**config.mk**
```make
export PLATFORM = ihp-sg13g2
export DESIGN_NAME = up_reg_bank
export DESIGN_NICKNAME = d
export VERILOG_FILES = /design/src/rtl/up_reg_bank.sv
export SDC_FILE = /design/constraint.sdc
export NUM_CORES = 1
export LEC_CHECK = 0
export ABC_AREA = 1
export BUFFER_PORTS_ARGS = -buffer_cell sg13g2_buf_1
export CAP_MARGIN = 20
export CORE_ASPECT_RATIO = 0.7
export CORE_MARGIN = 22
export CORE_UTILIZATION = 59
export DETAILED_ROUTE_END_ITERATION = 8
export PLACE_DENSITY = 0.88
export SYNTH_ARGS = -nofsm -noshare
export SYNTH_HDL_FRONTEND = slang
export SYNTH_SLANG_ARGS = --single-unit
```
**constraint.sdc**
```tcl
create_clock -name clk -period 2.85 [get_ports clk]
set_input_delay 0.1425 -clock clk [delete_from_list [all_inputs] [get_ports clk]]
set_output_delay 0.1425 -clock clk [all_outputs]
set_load 0.01 [all_outputs]
```
**src/rtl/up_reg_bank.sv**
```systemverilog
// up_reg_bank: local-bus register bank with version, scratch, control, status and W1C interrupt registers
module up_reg_bank #(
    parameter int                G_CPUA   = 30,
    parameter int                G_CPUW   = 32,
    parameter int                NUM_CTRL = 4,
    parameter int                NUM_STAT = 4,
    parameter logic [G_CPUW-1:0] VERSION  = 32'h0001_0000
) (
    input  logic                         clk,
    input  logic                         rst,
    input  logic [G_CPUA-1:0]            upa,
    input  logic                         upen,
    input  logic                         upws,
    input  logic                         uprs,
    input  logic [G_CPUW-1:0]            updi,
    output logic [G_CPUW-1:0]            updo,
    output logic                         uprdy,
    output logic [NUM_CTRL*G_CPUW-1:0]   ctrl_o,
    output logic [NUM_CTRL-1:0]          ctrl_upd,
    input  logic [NUM_STAT*G_CPUW-1:0]   stat_i,
    input  logic [G_CPUW-1:0]            int_evt,
    output logic                         irq
);
    localparam int CW = NUM_CTRL > 1 ? $clog2(NUM_CTRL) : 1;
    localparam int SW = NUM_STAT > 1 ? $clog2(NUM_STAT) : 1;
    typedef enum logic {IDLE, ACK} state_t;
    state_t state, state_nx;
    logic is_ctrl, is_stat, mapped, acc, wr, rd, w1c;
    logic [CW-1:0] ci;
    logic [SW-1:0] si;
    logic [G_CPUW-1:0] rd_mux, rdata, scratch, sticky, mask;
    always_comb begin
        ci       = CW'(upa - G_CPUA'(4));
        si       = SW'(upa - G_CPUA'(16));
        is_ctrl  = upa >= G_CPUA'(4) && upa < G_CPUA'(4 + NUM_CTRL);
        is_stat  = upa >= G_CPUA'(16) && upa < G_CPUA'(16 + NUM_STAT);
        mapped   = upa < G_CPUA'(4) || is_ctrl || is_stat;
        acc      = state == IDLE && upen && (upws || uprs) && mapped;
        wr       = acc && upws;
        rd       = acc && !upws;
        w1c      = wr && upa == G_CPUA'(2);
        state_nx = acc ? ACK : IDLE;
        rd_mux   = upa == G_CPUA'(0) ? VERSION :
                   upa == G_CPUA'(1) ? scratch :
                   upa == G_CPUA'(2) ? sticky  :
                   upa == G_CPUA'(3) ? mask    :
                   is_ctrl ? ctrl_o[ci*G_CPUW +: G_CPUW] :
                   is_stat ? stat_i[si*G_CPUW +: G_CPUW] : '0;
    end
    // ack is gated by rst so a reset landing in the ACK cycle suppresses it immediately
    assign uprdy = state == ACK && !rst;
    assign updo  = uprdy ? rdata : '0;
    always_ff @(posedge clk) begin
        if (rst) begin
            state    <= IDLE;
            rdata    <= '0;
            scratch  <= '0;
            sticky   <= '0;
            mask     <= '0;
            ctrl_o   <= '0;
            ctrl_upd <= '0;
            irq      <= 1'b0;
        end else begin
            state    <= state_nx;
            rdata    <= rd ? rd_mux : '0;
            ctrl_upd <= (wr && is_ctrl) ? NUM_CTRL'(1) << ci : '0;
            sticky   <= (sticky & ~(w1c ? updi : '0)) | int_evt;
            irq      <= |(sticky & mask);
            if (wr && upa == G_CPUA'(1)) scratch <= updi;
            if (wr && upa == G_CPUA'(3)) mask <= updi;
            if (wr && is_ctrl) ctrl_o[ci*G_CPUW +: G_CPUW] <= updi;
        end
    end
endmodule

```
==> impl_metrics.env, run 1 <==
export IMPL_yosysSeqAreaShare=0.4747
export IMPL_fp_dieArea_um2=66920
export IMPL_cp_data_required_time_ns=3.05
export IMPL_fin_crit_ns=1.987
export IMPL_yosysWarnings=1
export IMPL_synth_cell_types=25
export IMPL_vdd_ir_drop_max_mv=5.414
export IMPL_synthesis_area_um2=27050
export IMPL_antenna_found_initial=0
export IMPL_vias_per_cell=5.888
export IMPL_critical_path_top_delay_family="simple AND/OR/NAND/NOR gates"
export IMPL_drive_above_1_share=0.1097
export IMPL_grt_pass1_wl_um=111600
export IMPL_hold_viol=0
export IMPL_cp_num_buf_inv=6
export IMPL_h_tree_depth=3
export IMPL_area_growth_syn_to_layout_pct=24.58
export IMPL_multiInputGateArea_um2=11820
export IMPL_final_setup_viol_count=0
export IMPL_clockBufferDepth=3
export IMPL_dp_slack_ns=0.6085
export IMPL_power_leakage_nw=912.5
export IMPL_die_x_um=299.9
export IMPL_arrival_ns=2.18
export IMPL_criticalPathCategory="input port to flop"
export IMPL_grt_start_max_net_pins=9
export IMPL_max_slew_margin=0.7728
export IMPL_crit_fanout=8
export IMPL_initial_core_util=0.5961
export IMPL_drtIter0Drc=1164
export IMPL_root_buffer="buf_8"
export IMPL_drc=0
export IMPL_endpoint_kind="flop"
export IMPL_synth_area_mux_share=0
export IMPL_maxCapViolCount=0
export IMPL_worst_pin_slew_ns=0.5696
export IMPL_gp_congestion=0.6239
export IMPL_crit_chain="buf_1, nor2_2, nand2_1, nor2_2, nand2_1, a21oi_2, nand3_1, nor2b_2, buf_1, buf_1, buf_1, buf_1, buf_1, nand3_1, nand2_1, nor2_2"
export IMPL_cp_slowest_cell="buf_1"
export IMPL_fin_worst_skew_ns=0.009107
export IMPL_crit_path_max_incr_delay_ns=0.20
export IMPL_timing_reg2reg_setup_slack_ns=0.88
export IMPL_drv_fanout=0
export IMPL_seqCellArea_um2=12840
export IMPL_ant_nets=0
export IMPL_nWellTaps=0
export IMPL_rows=47
export IMPL_vias=15240
export IMPL_yosys_area_share_xor_xnor=0
export IMPL_status="complete, no violations"
export IMPL_cts_tree="done"
export IMPL_start_kind="input port"
export IMPL_cts_sinks=262
export IMPL_io_pins=393
export IMPL_nFillCells=2109
export IMPL_wire_per_inst_um=29.71
export IMPL_tns_ns=0
export IMPL_synth_comb_area_leader="simple AND/OR/NAND/NOR gates"
export IMPL_drtPass1Iterations=5
export IMPL_synth_ff_latch_count=262
export IMPL_dieHeight_um=223.1
export IMPL_io_buffers=392
export IMPL_nets=2809
export IMPL_setup_ws_ns=0.8633
export IMPL_power_density_nw_per_um2=262.8
export IMPL_grt_pass1_vias=14740
export IMPL_postCtsResizedCells=0
export IMPL_grt_overflow=0
export IMPL_synth_compound_area_frac=0.09218
export IMPL_hpwl_um=62790
export IMPL_core_area_um2=45370
export IMPL_clkTransAtPathRegs_ns=0.03
export IMPL_rsz0062_at_grt="no"
export IMPL_syn_avg_cell_area_um2=14.95
export IMPL_postCtsSetupBuffers=0
export IMPL_clock_latency_ns=0.31
export IMPL_antenna_cells=0
export IMPL_cts_made_buffers=42
export IMPL_synth_simple_area_share=0.3446
export IMPL_stdcell_count=2588
export IMPL_period_share=0.6971
export IMPL_max_freq_mhz=503.3
export IMPL_dp_cells=2516
export IMPL_slew_violations=0
export IMPL_postSynthCellCount=1809
export IMPL_track_usage=0.1454
export IMPL_routed_wl_um=76880
export IMPL_crit_top_cell="buf_1"
export IMPL_hp_class="input port to flop"
worst min-delay path, delay by kind of cell:
| family | cells | cell delay [ns] |
|---|---|---|
| compound gates | 1 | 0.06 |
| buf+inv | 2 | 0.08 |
area by class of cell:
class,count,area share
Timing Repair Buffer,605,0.1365
Inverter,90,0.01502
Multi-Input combinational cell,1319,0.3507
Sequential cell,262,0.3809
Clock buffer,49,0.06015
Clock inverter,1,0.0002154
Tie cell,262,0.05644
cell usage in the layout (no fill, tap or decap):
cell type,count
nand4_1,19
a21oi_1,74
nor4_1,3
nor2b_2,1
o21ai_1,15
nor2_1,232
buf_2,5
nand3_1,134
dlygate4sd3_1,22
inv_2,1
dfrbpq_1,262
nand2_2,4
buf_1,578
tiehi,262
nor3_1,36
a22oi_1,154
nor2b_1,48
nor2_2,189
and2_1,30
inv_4,3
buf_16,40
inv_1,87
buf_8,9
a21oi_2,1
nor3_2,31
nand2_1,348
layer usage:
layer / vias to the layer above / wire length [um] / GRT usage
Metal1: 7445 / - / -
Metal2: 6989 / 38340 / 0.3671
Metal3: 796 / 33080 / 0.2220
Metal4: 9 / 5430 / 0.01114
Metal5: - / 38 / 0
registers in the layout, summed over array words and instances, names as in the netlist:
name	flops
sticky	32
scratch	32
mask	32
rdata	32
state	1
irq	1
ctrl_upd	4
ctrl_o	128
cell families (layout without fill, tap and decap cells):
group / count (synthesis) / count (layout)
buffers and inverters: 227 / 745
other: 1 / 262
DFF: 262 / 262
and+or+nand+nor: 1075 / 1075
AOI/OAI and AO/OA: 244 / 244
what timing repair did:
action / 4_1_cts / 5_1_grt
hold buffers: 21 / 1
hold endpoints to repair: 21 / 1
endpoints found under the setup margin: 0 / 0
worst paths after layout:
path / startpoint / endpoint / cells after the start
max: upa[12] / ctrl_o[93] / 16
min: int_evt[5] / sticky[5] / 3
max reg2reg: state / ctrl_o[93] / 13
min reg2reg: scratch[19] / scratch[19] / 2
synth_stat cells, drive strengths merged:
cell type,n,area share
a21oi,75,0.025
inv,90,0.019
tiehi,1,0.00027
nand2,352,0.095
and2,30,0.010
nand3,134,0.045
nand4,19,0.0076
nor4,3,0.0012
nor3,67,0.031
nor2,421,0.14
o21ai,15,0.0050
nor2b,49,0.017
dfrbpq,262,0.47
buf,137,0.070
a22oi,154,0.062
per-stage QoR:
step                      hold WS (ns)  utilization  total power, mW  cell area [um^2]
after global routing         0.0007696       0.7427            9.014             33690
after global placement          0.3012       0.6899            5.419             31300
after floorplan                 0.2505            -            5.255             28940
after CTS                    0.0002283       0.7423            8.829             33680
after detailed placement        0.3051       0.6899            5.434             31300
final                          0.02227       0.7427            8.854             33690
power by group:
part	internal (mW)	switching (mW)
registers	5.01	0.0175
logic	0.129	0.277
clock network	2.26	1.16
No activity file was read; power rests on OpenSTA's default activity.
==> inputs of run 2 (changes only) <==
--- a/config.mk
+++ b/config.mk
@@ -10,9 +10,9 @@
 export CAP_MARGIN = 20
 export CORE_ASPECT_RATIO = 0.7
 export CORE_MARGIN = 22
-export CORE_UTILIZATION = 59
+export CORE_UTILIZATION = 50
 export DETAILED_ROUTE_END_ITERATION = 8
-export PLACE_DENSITY = 0.88
+export PLACE_DENSITY = 0.79
 export SYNTH_ARGS = -nofsm -noshare
 export SYNTH_HDL_FRONTEND = slang
 export SYNTH_SLANG_ARGS = --single-unit
==> constraint.sdc (replaced) <==
create_clock -name clk -period 1.75 [get_ports clk]
set_input_delay 0.0875 -clock clk [delete_from_list [all_inputs] [get_ports clk]]
set_output_delay 0.0875 -clock clk [all_outputs]
set_load 0.01 [all_outputs]
==> run 2 against run 1 <==
Effect of this change:
- global-route usage is 1.8 points lower
- flip-flop and latch count unchanged
- critical path type is now flop to flop
- combinational power grew 71%
- cell count is 1.7% higher
- clock skew down 0.0035 ns
==> impl_metrics.env, run 2 (synthesis results as in run 1) <==
export IMPL_wire_per_inst_um=29.47
export IMPL_r2r_end="ctrl_o[54]"
export IMPL_cp_num_buf_inv=5
export IMPL_slew_violations=0
export IMPL_rr_startpoint="state"
export IMPL_design_area_um2=34670
export IMPL_crit_fanout=8
export IMPL_worst_hold_slack_ns=0.03592
export IMPL_hold_depth=3
export IMPL_period_share=0.9055
export IMPL_start_kind="flop"
export IMPL_cts_sinks=262
export IMPL_antenna_found_initial=0
export IMPL_regMostFlops="ctrl_o"
export IMPL_endpoint_kind="flop"
export IMPL_final_cell_mix="buf_1, nand2_1, dfrbpq_1, tiehi, nor2_1"
export IMPL_ff2ff_path_depth=12
export IMPL_ant_nets=0
export IMPL_timing_reg2reg_setup_slack_ns=0.17
export IMPL_rows=51
export IMPL_initial_core_util=0.5057
export IMPL_power_leakage_nw=1365
export IMPL_vias=15030
export IMPL_clkPwrFrac=0.404
export IMPL_pwr_share_seq=0.549
export IMPL_intPower_mw=12.47
export IMPL_gp_congestion=0.6149
export IMPL_dieHeight_um=238.6
export IMPL_p_comb_frac=0.047
export IMPL_dp_cells=2555
export IMPL_hp_start="int_evt[26]"
export IMPL_criticalPathCategory="flop to flop"
export IMPL_stdcell_count=2632
export IMPL_critical_path_top_delay_family="buffers and inverters"
export IMPL_power_density_nw_per_um2=430.1
export IMPL_vdd_ir_drop_max_mv=16.29
export IMPL_die_x_um=322.0
export IMPL_total_power_mw=14.91
export IMPL_crit_top_cell="buf_1"
export IMPL_grt_overflow=0
export IMPL_final_common_cell="buf_1"
export IMPL_clkTransAtPathRegs_ns=0.03
export IMPL_drive_above_1_share=0.1318
export IMPL_p_switching_mw=2.440
export IMPL_drtIter0Drc=1055
export IMPL_track_usage=0.1272
export IMPL_cts_tree="done"
export IMPL_drv_fanout=0
export IMPL_crit_path_max_incr_delay_ns=0.19
export IMPL_grt_pass1_wl_um=112900
export IMPL_worstHoldEndpoint="sticky[26]"
export IMPL_clockBufferDepth=3
export IMPL_drc=0
export IMPL_p_sw_frac=0.1636
export IMPL_tns_ns=0
export IMPL_status="complete, no violations"
export IMPL_final_setup_viol_count=0
export IMPL_nWellTaps=0
export IMPL_nets=2853
export IMPL_io_buffers=392
export IMPL_hp_class="input port to flop"
export IMPL_drtPass1Iterations=5
export IMPL_grt_pass1_vias=14960
export IMPL_largest_reg_flops=128
export IMPL_rsz0062_at_grt="no"
export IMPL_placed_area_um2=32000
export IMPL_cp_slowest_cell="buf_1"
export IMPL_max_freq_mhz=631.0
export IMPL_cp_data_required_time_ns=1.90
export IMPL_io_pins=393
export IMPL_root_buffer="buf_16"
export IMPL_clock_latency_ns=0.26
export IMPL_h_tree_depth=3
export IMPL_crit_chain="inv_1, nand2_1, a21oi_1, buf_1, nand3_1, nor2b_2, buf_1, buf_2, buf_1, nand3_1, nand2_1, nor2_2"
export IMPL_worst_pin_slew_ns=0.3008
export IMPL_fp_dieArea_um2=76820
export IMPL_grt_start_max_net_pins=9
export IMPL_vias_per_cell=5.710
export IMPL_hpwl_um=63460
export IMPL_area_growth_syn_to_layout_pct=28.19
export IMPL_core_area_um2=53480
export IMPL_hold_viol=0
export IMPL_fin_crit_ns=1.585
export IMPL_cp_depth=12
export IMPL_antenna_cells=0
export IMPL_fin_worst_skew_ns=0.005631
export IMPL_routed_wl_um=77580
export IMPL_arrival_ns=1.73
export IMPL_cts_made_buffers=42
export IMPL_max_slew_margin=0.8800
export IMPL_maxCapViolCount=0
export IMPL_postCtsSetupBuffers=0
run 2: cell type report:
cell class / instances / area (um^2)
fillers: 2763 / 18820
tie cells: 262 / 1901
repair buffers: 649 / 5380
clock buffers: 49 / 2223
clock inverters: 1 / 7.258
flip-flops and latches: 262 / 12840
multi-input cells: 1319 / 11820
inverters: 90 / 506.2
run 2: how the worst max path moves through the flow:
stage | startpoint | end | slack, ns
after detailed placement | upa[13] | ctrl_o[60] | 0.04
after global placement | upa[13] | rdata[20] | 0.06
after CTS | state | ctrl_o[29] | 0.21
after global routing | state | ctrl_o[61] | 0.03
after floorplan | upa[23] | ctrl_o[89] | 0.53
final | state | ctrl_o[54] | 0.17
run 2: power groups by stage:
stage / clock network, mW / logic, mW / registers, mW
CTS: 6.04 / 0.675 / 8.19
global route: 6.26 / 0.766 / 8.19
floorplan: 0 / 0.318 / 8.24
finish: 6.03 / 0.694 / 8.19
detailed placement: 0 / 0.633 / 8.25
global placement: 0 / 0.617 / 8.25
run 2: timing repair:
| action | 4_1_cts | 5_1_grt |
|---|---|---|
| resized for setup | 0 | 0 |
| hold buffers | 27 | 0 |
| hold endpoints to repair | 27 | 0 |
run 2: layer usage:
metal	wire (um)	part of all wire	global-route usage	up-vias
Metal3	34290	0.44	0.2029	618
Metal2	38940	0.50	0.3087	6853
Metal5	153	0.0020	0	-
Metal4	4195	0.054	0.008208	20
Metal1	-	-	-	7537
run 2: worst register-to-register path, stage delays in order, from the launching register on:
cell and delay, ns:
dfrbpq_1 0.17, inv_1 0.04, nand2_1 0.06, a21oi_1 0.08, buf_1 0.09, nand3_1 0.12, nor2b_2 0.15, buf_1 0.17
buf_2 0.16, buf_1 0.19, nand3_1 0.12, nand2_1 0.08, nor2_2 0.04
run 2: per-stage QoR:
stage / setup slack [ns] / util
after CTS: 0.2129 / 0.6482
after global routing: 0.03008 / 0.6482
after floorplan: 0.5302 / -
after global placement: 0.05775 / 0.5983
final: 0.1653 / 0.6482
after detailed placement: 0.03942 / 0.5983
==> inputs of run 3 (changes only) <==
--- a/config.mk
+++ b/config.mk
@@ -10,9 +10,11 @@
 export CAP_MARGIN = 20
 export CORE_ASPECT_RATIO = 0.7
 export CORE_MARGIN = 22
-export CORE_UTILIZATION = 50
+export CORE_UTILIZATION = 51
+export CTS_BUF_LIST = sg13g2_buf_8
+export CTS_CLUSTER_SIZE = 5
 export DETAILED_ROUTE_END_ITERATION = 8
-export PLACE_DENSITY = 0.79
+export PLACE_DENSITY = 0.8
 export SYNTH_ARGS = -nofsm -noshare
 export SYNTH_HDL_FRONTEND = slang
 export SYNTH_SLANG_ARGS = --single-unit
==> constraint.sdc (replaced) <==
create_clock -name clk -period 1.75 [get_ports clk]
set_input_delay 0.175 -clock clk [delete_from_list [all_inputs] [get_ports clk]]
set_output_delay 0.175 -clock clk [all_outputs]
set_load 0.01 [all_outputs]
==> run 3 against run 2 <==
Effect of this change:
- global-route usage grew 0.21 points
- worst hold slack gained 0.0032 ns
- maximum frequency is essentially flat
- clock skew grew 0.0021 ns
==> impl_metrics.env, run 3 (synthesis results as in run 1) <==
export IMPL_hp_class="input port to flop"
export IMPL_regMostFlops="ctrl_o"
export IMPL_max_freq_mhz=630.8
export IMPL_wl_metal2_um=38320
export IMPL_slew_violations=0
export IMPL_rsz0062_at_grt="no"
export IMPL_cp_num_buf_inv=4
export IMPL_setup_ws_ns=0.1647
export IMPL_cts_made_buffers=62
export IMPL_drive_above_1_share=0.1413
export IMPL_crit_fanout=8
export IMPL_grt_pass1_wl_um=112100
export IMPL_power_density_nw_per_um2=395.1
export IMPL_placed_area_um2=32230
export IMPL_ant_nets=0
export IMPL_vias=15120
export IMPL_cp_data_required_time_ns=1.94
export IMPL_vias_per_cell=5.728
export IMPL_crit_path_max_incr_delay_ns=0.21
export IMPL_grt_start_max_net_pins=9
export IMPL_antenna_cells=0
export IMPL_endpoint_kind="flop"
export IMPL_fin_worst_skew_ns=0.007736
export IMPL_cts_hold_buf=0
export IMPL_drc=0
export IMPL_dieHeight_um=236.7
export IMPL_worst_pin_slew_ns=0.2585
export IMPL_cts_sinks=262
export IMPL_drtPass1Iterations=5
export IMPL_final_cell_mix="buf_1, nand2_1, dfrbpq_1, tiehi, nor2_1"
export IMPL_area_growth_syn_to_layout_pct=25.05
export IMPL_rows=50
export IMPL_drtIter0Drc=1075
export IMPL_vdd_ir_drop_max_mv=25.98
export IMPL_clockBufferDepth=3
export IMPL_io_buffers=392
export IMPL_die_x_um=319.2
export IMPL_final_common_cell="buf_1"
export IMPL_grt_pass1_vias=14890
export IMPL_maxCapViolCount=0
export IMPL_crit_chain="inv_1, nand2_1, a21oi_2, nand3_1, nor2b_2, buf_8, buf_1, buf_1, nand3_1, nand2_1, nor2_2"
export IMPL_p_comb_frac=0.050
export IMPL_design_area_um2=33820
export IMPL_critical_path_top_delay_family="simple AND/OR/NAND/NOR gates"
export IMPL_initial_core_util=0.5203
export IMPL_arrival_ns=1.77
export IMPL_p_sw_frac=0.1671
export IMPL_wire_per_inst_um=29.16
export IMPL_final_setup_viol_count=0
export IMPL_power_leakage_nw=1297
export IMPL_antenna_found_initial=0
export IMPL_wl_metal3_um=34070
export IMPL_criticalPathCategory="flop to flop"
export IMPL_intPower_mw=11.13
export IMPL_maxUsedRoutingLayer="Metal5"
export IMPL_cts_tree="done"
export IMPL_gp_congestion=0.6321
export IMPL_hold_viol=0
export IMPL_clkPwrFrac=0.338
export IMPL_root_buffer="buf_8"
export IMPL_drv_fanout=0
export IMPL_p_switching_mw=2.232
export IMPL_core_area_um2=51980
export IMPL_max_slew_margin=0.8969
export IMPL_hpwl_um=63850
export IMPL_track_usage=0.1293
export IMPL_cp_slowest_cell="buf_1"
export IMPL_h_tree_depth=3
export IMPL_clock_latency_ns=0.30
export IMPL_nets=2865
export IMPL_nWellTaps=0
export IMPL_status="complete, no violations"
export IMPL_start_kind="flop"
export IMPL_fp_dieArea_um2=75550
export IMPL_startpoint="state"
export IMPL_largest_reg_flops=128
export IMPL_pwr_share_seq=0.612
export IMPL_routed_wl_um=76980
export IMPL_dp_slack_ns=-0.07519
export IMPL_metal4_length_um=4554
export IMPL_grt_overflow=0
export IMPL_fin_crit_ns=1.585
export IMPL_hp_start="int_evt[16]"
export IMPL_period_share=0.9059
export IMPL_rr_startpoint="state"
export IMPL_clkTransAtPathRegs_ns=0.03
export IMPL_io_pins=393
==> run 3: worst reg2reg max path, stage delays in order (launching register included) <==
cell      delay, ns
dfrbpq_1       0.17
inv_1          0.09
nand2_1        0.08
a21oi_2        0.14
nand3_1        0.16
nor2b_2        0.08
buf_8          0.10
buf_1          0.16
buf_1          0.21
nand3_1        0.17
nand2_1        0.08
nor2_2         0.03
==> run 3: timing repair <==
item	in CTS	in global routing
resized for setup	0	1
setup buffers	0	1
setup endpoints to repair	0	80
==> run 3: layout make-up <==
| cell class | count | area [um^2] |
|---|---|---|
| Clock buffer | 66 | 1557 |
| Timing Repair Buffer | 641 | 5198 |
| Inverter | 90 | 506.2 |
| Sequential cell | 262 | 12840 |
| Multi-Input combinational cell | 1319 | 11820 |
| Tie cell | 262 | 1901 |
| Fill cell | 2738 | 18160 |
==> run 3: metrics by stage <==
stage	utilization	instances	total power [mW]	hold WS (ns)	setup TNS, ns
2_1_floorplan	-	2070	8.558	0.2830	0
3_3_place_gp	0.6200	2572	8.871	0.2999	0
3_5_place_dp	0.6201	2573	8.890	0.3049	-1.204
4_1_cts	0.6501	2639	13.34	0.01015	0
5_1_grt	0.6506	2640	13.68	0.006014	0
6_report	0.6506	2640	13.36	0.03915	0
==> run 3: path summary, 6_finish.rpt <==
check,end,slack [ns],cells past startpoint
max,ctrl_o[124],0.16,11
min,sticky[16],0.04,3
max reg2reg,ctrl_o[124],0.16,11
min reg2reg,scratch[29],0.31,2
==> run 3: power by group through the flow <==
| stage | combinational [mW] | clock (mW) | sequential, mW |
|---|---|---|---|
| after floorplan | 0.318 | 0 | 8.24 |
| after global placement | 0.622 | 0 | 8.25 |
| after detailed placement | 0.639 | 0 | 8.25 |
| after CTS | 0.643 | 4.51 | 8.18 |
| after global routing | 0.736 | 4.76 | 8.18 |
| final | 0.669 | 4.51 | 8.18 |
==> run 3: routing by layer <==
layer / vias to the layer above / GRT usage
Metal3: 681 / 0.2042
Metal4: 12 / 0.007155
Metal1: 7563 / -
Metal2: 6865 / 0.3200
Metal5: - / 0
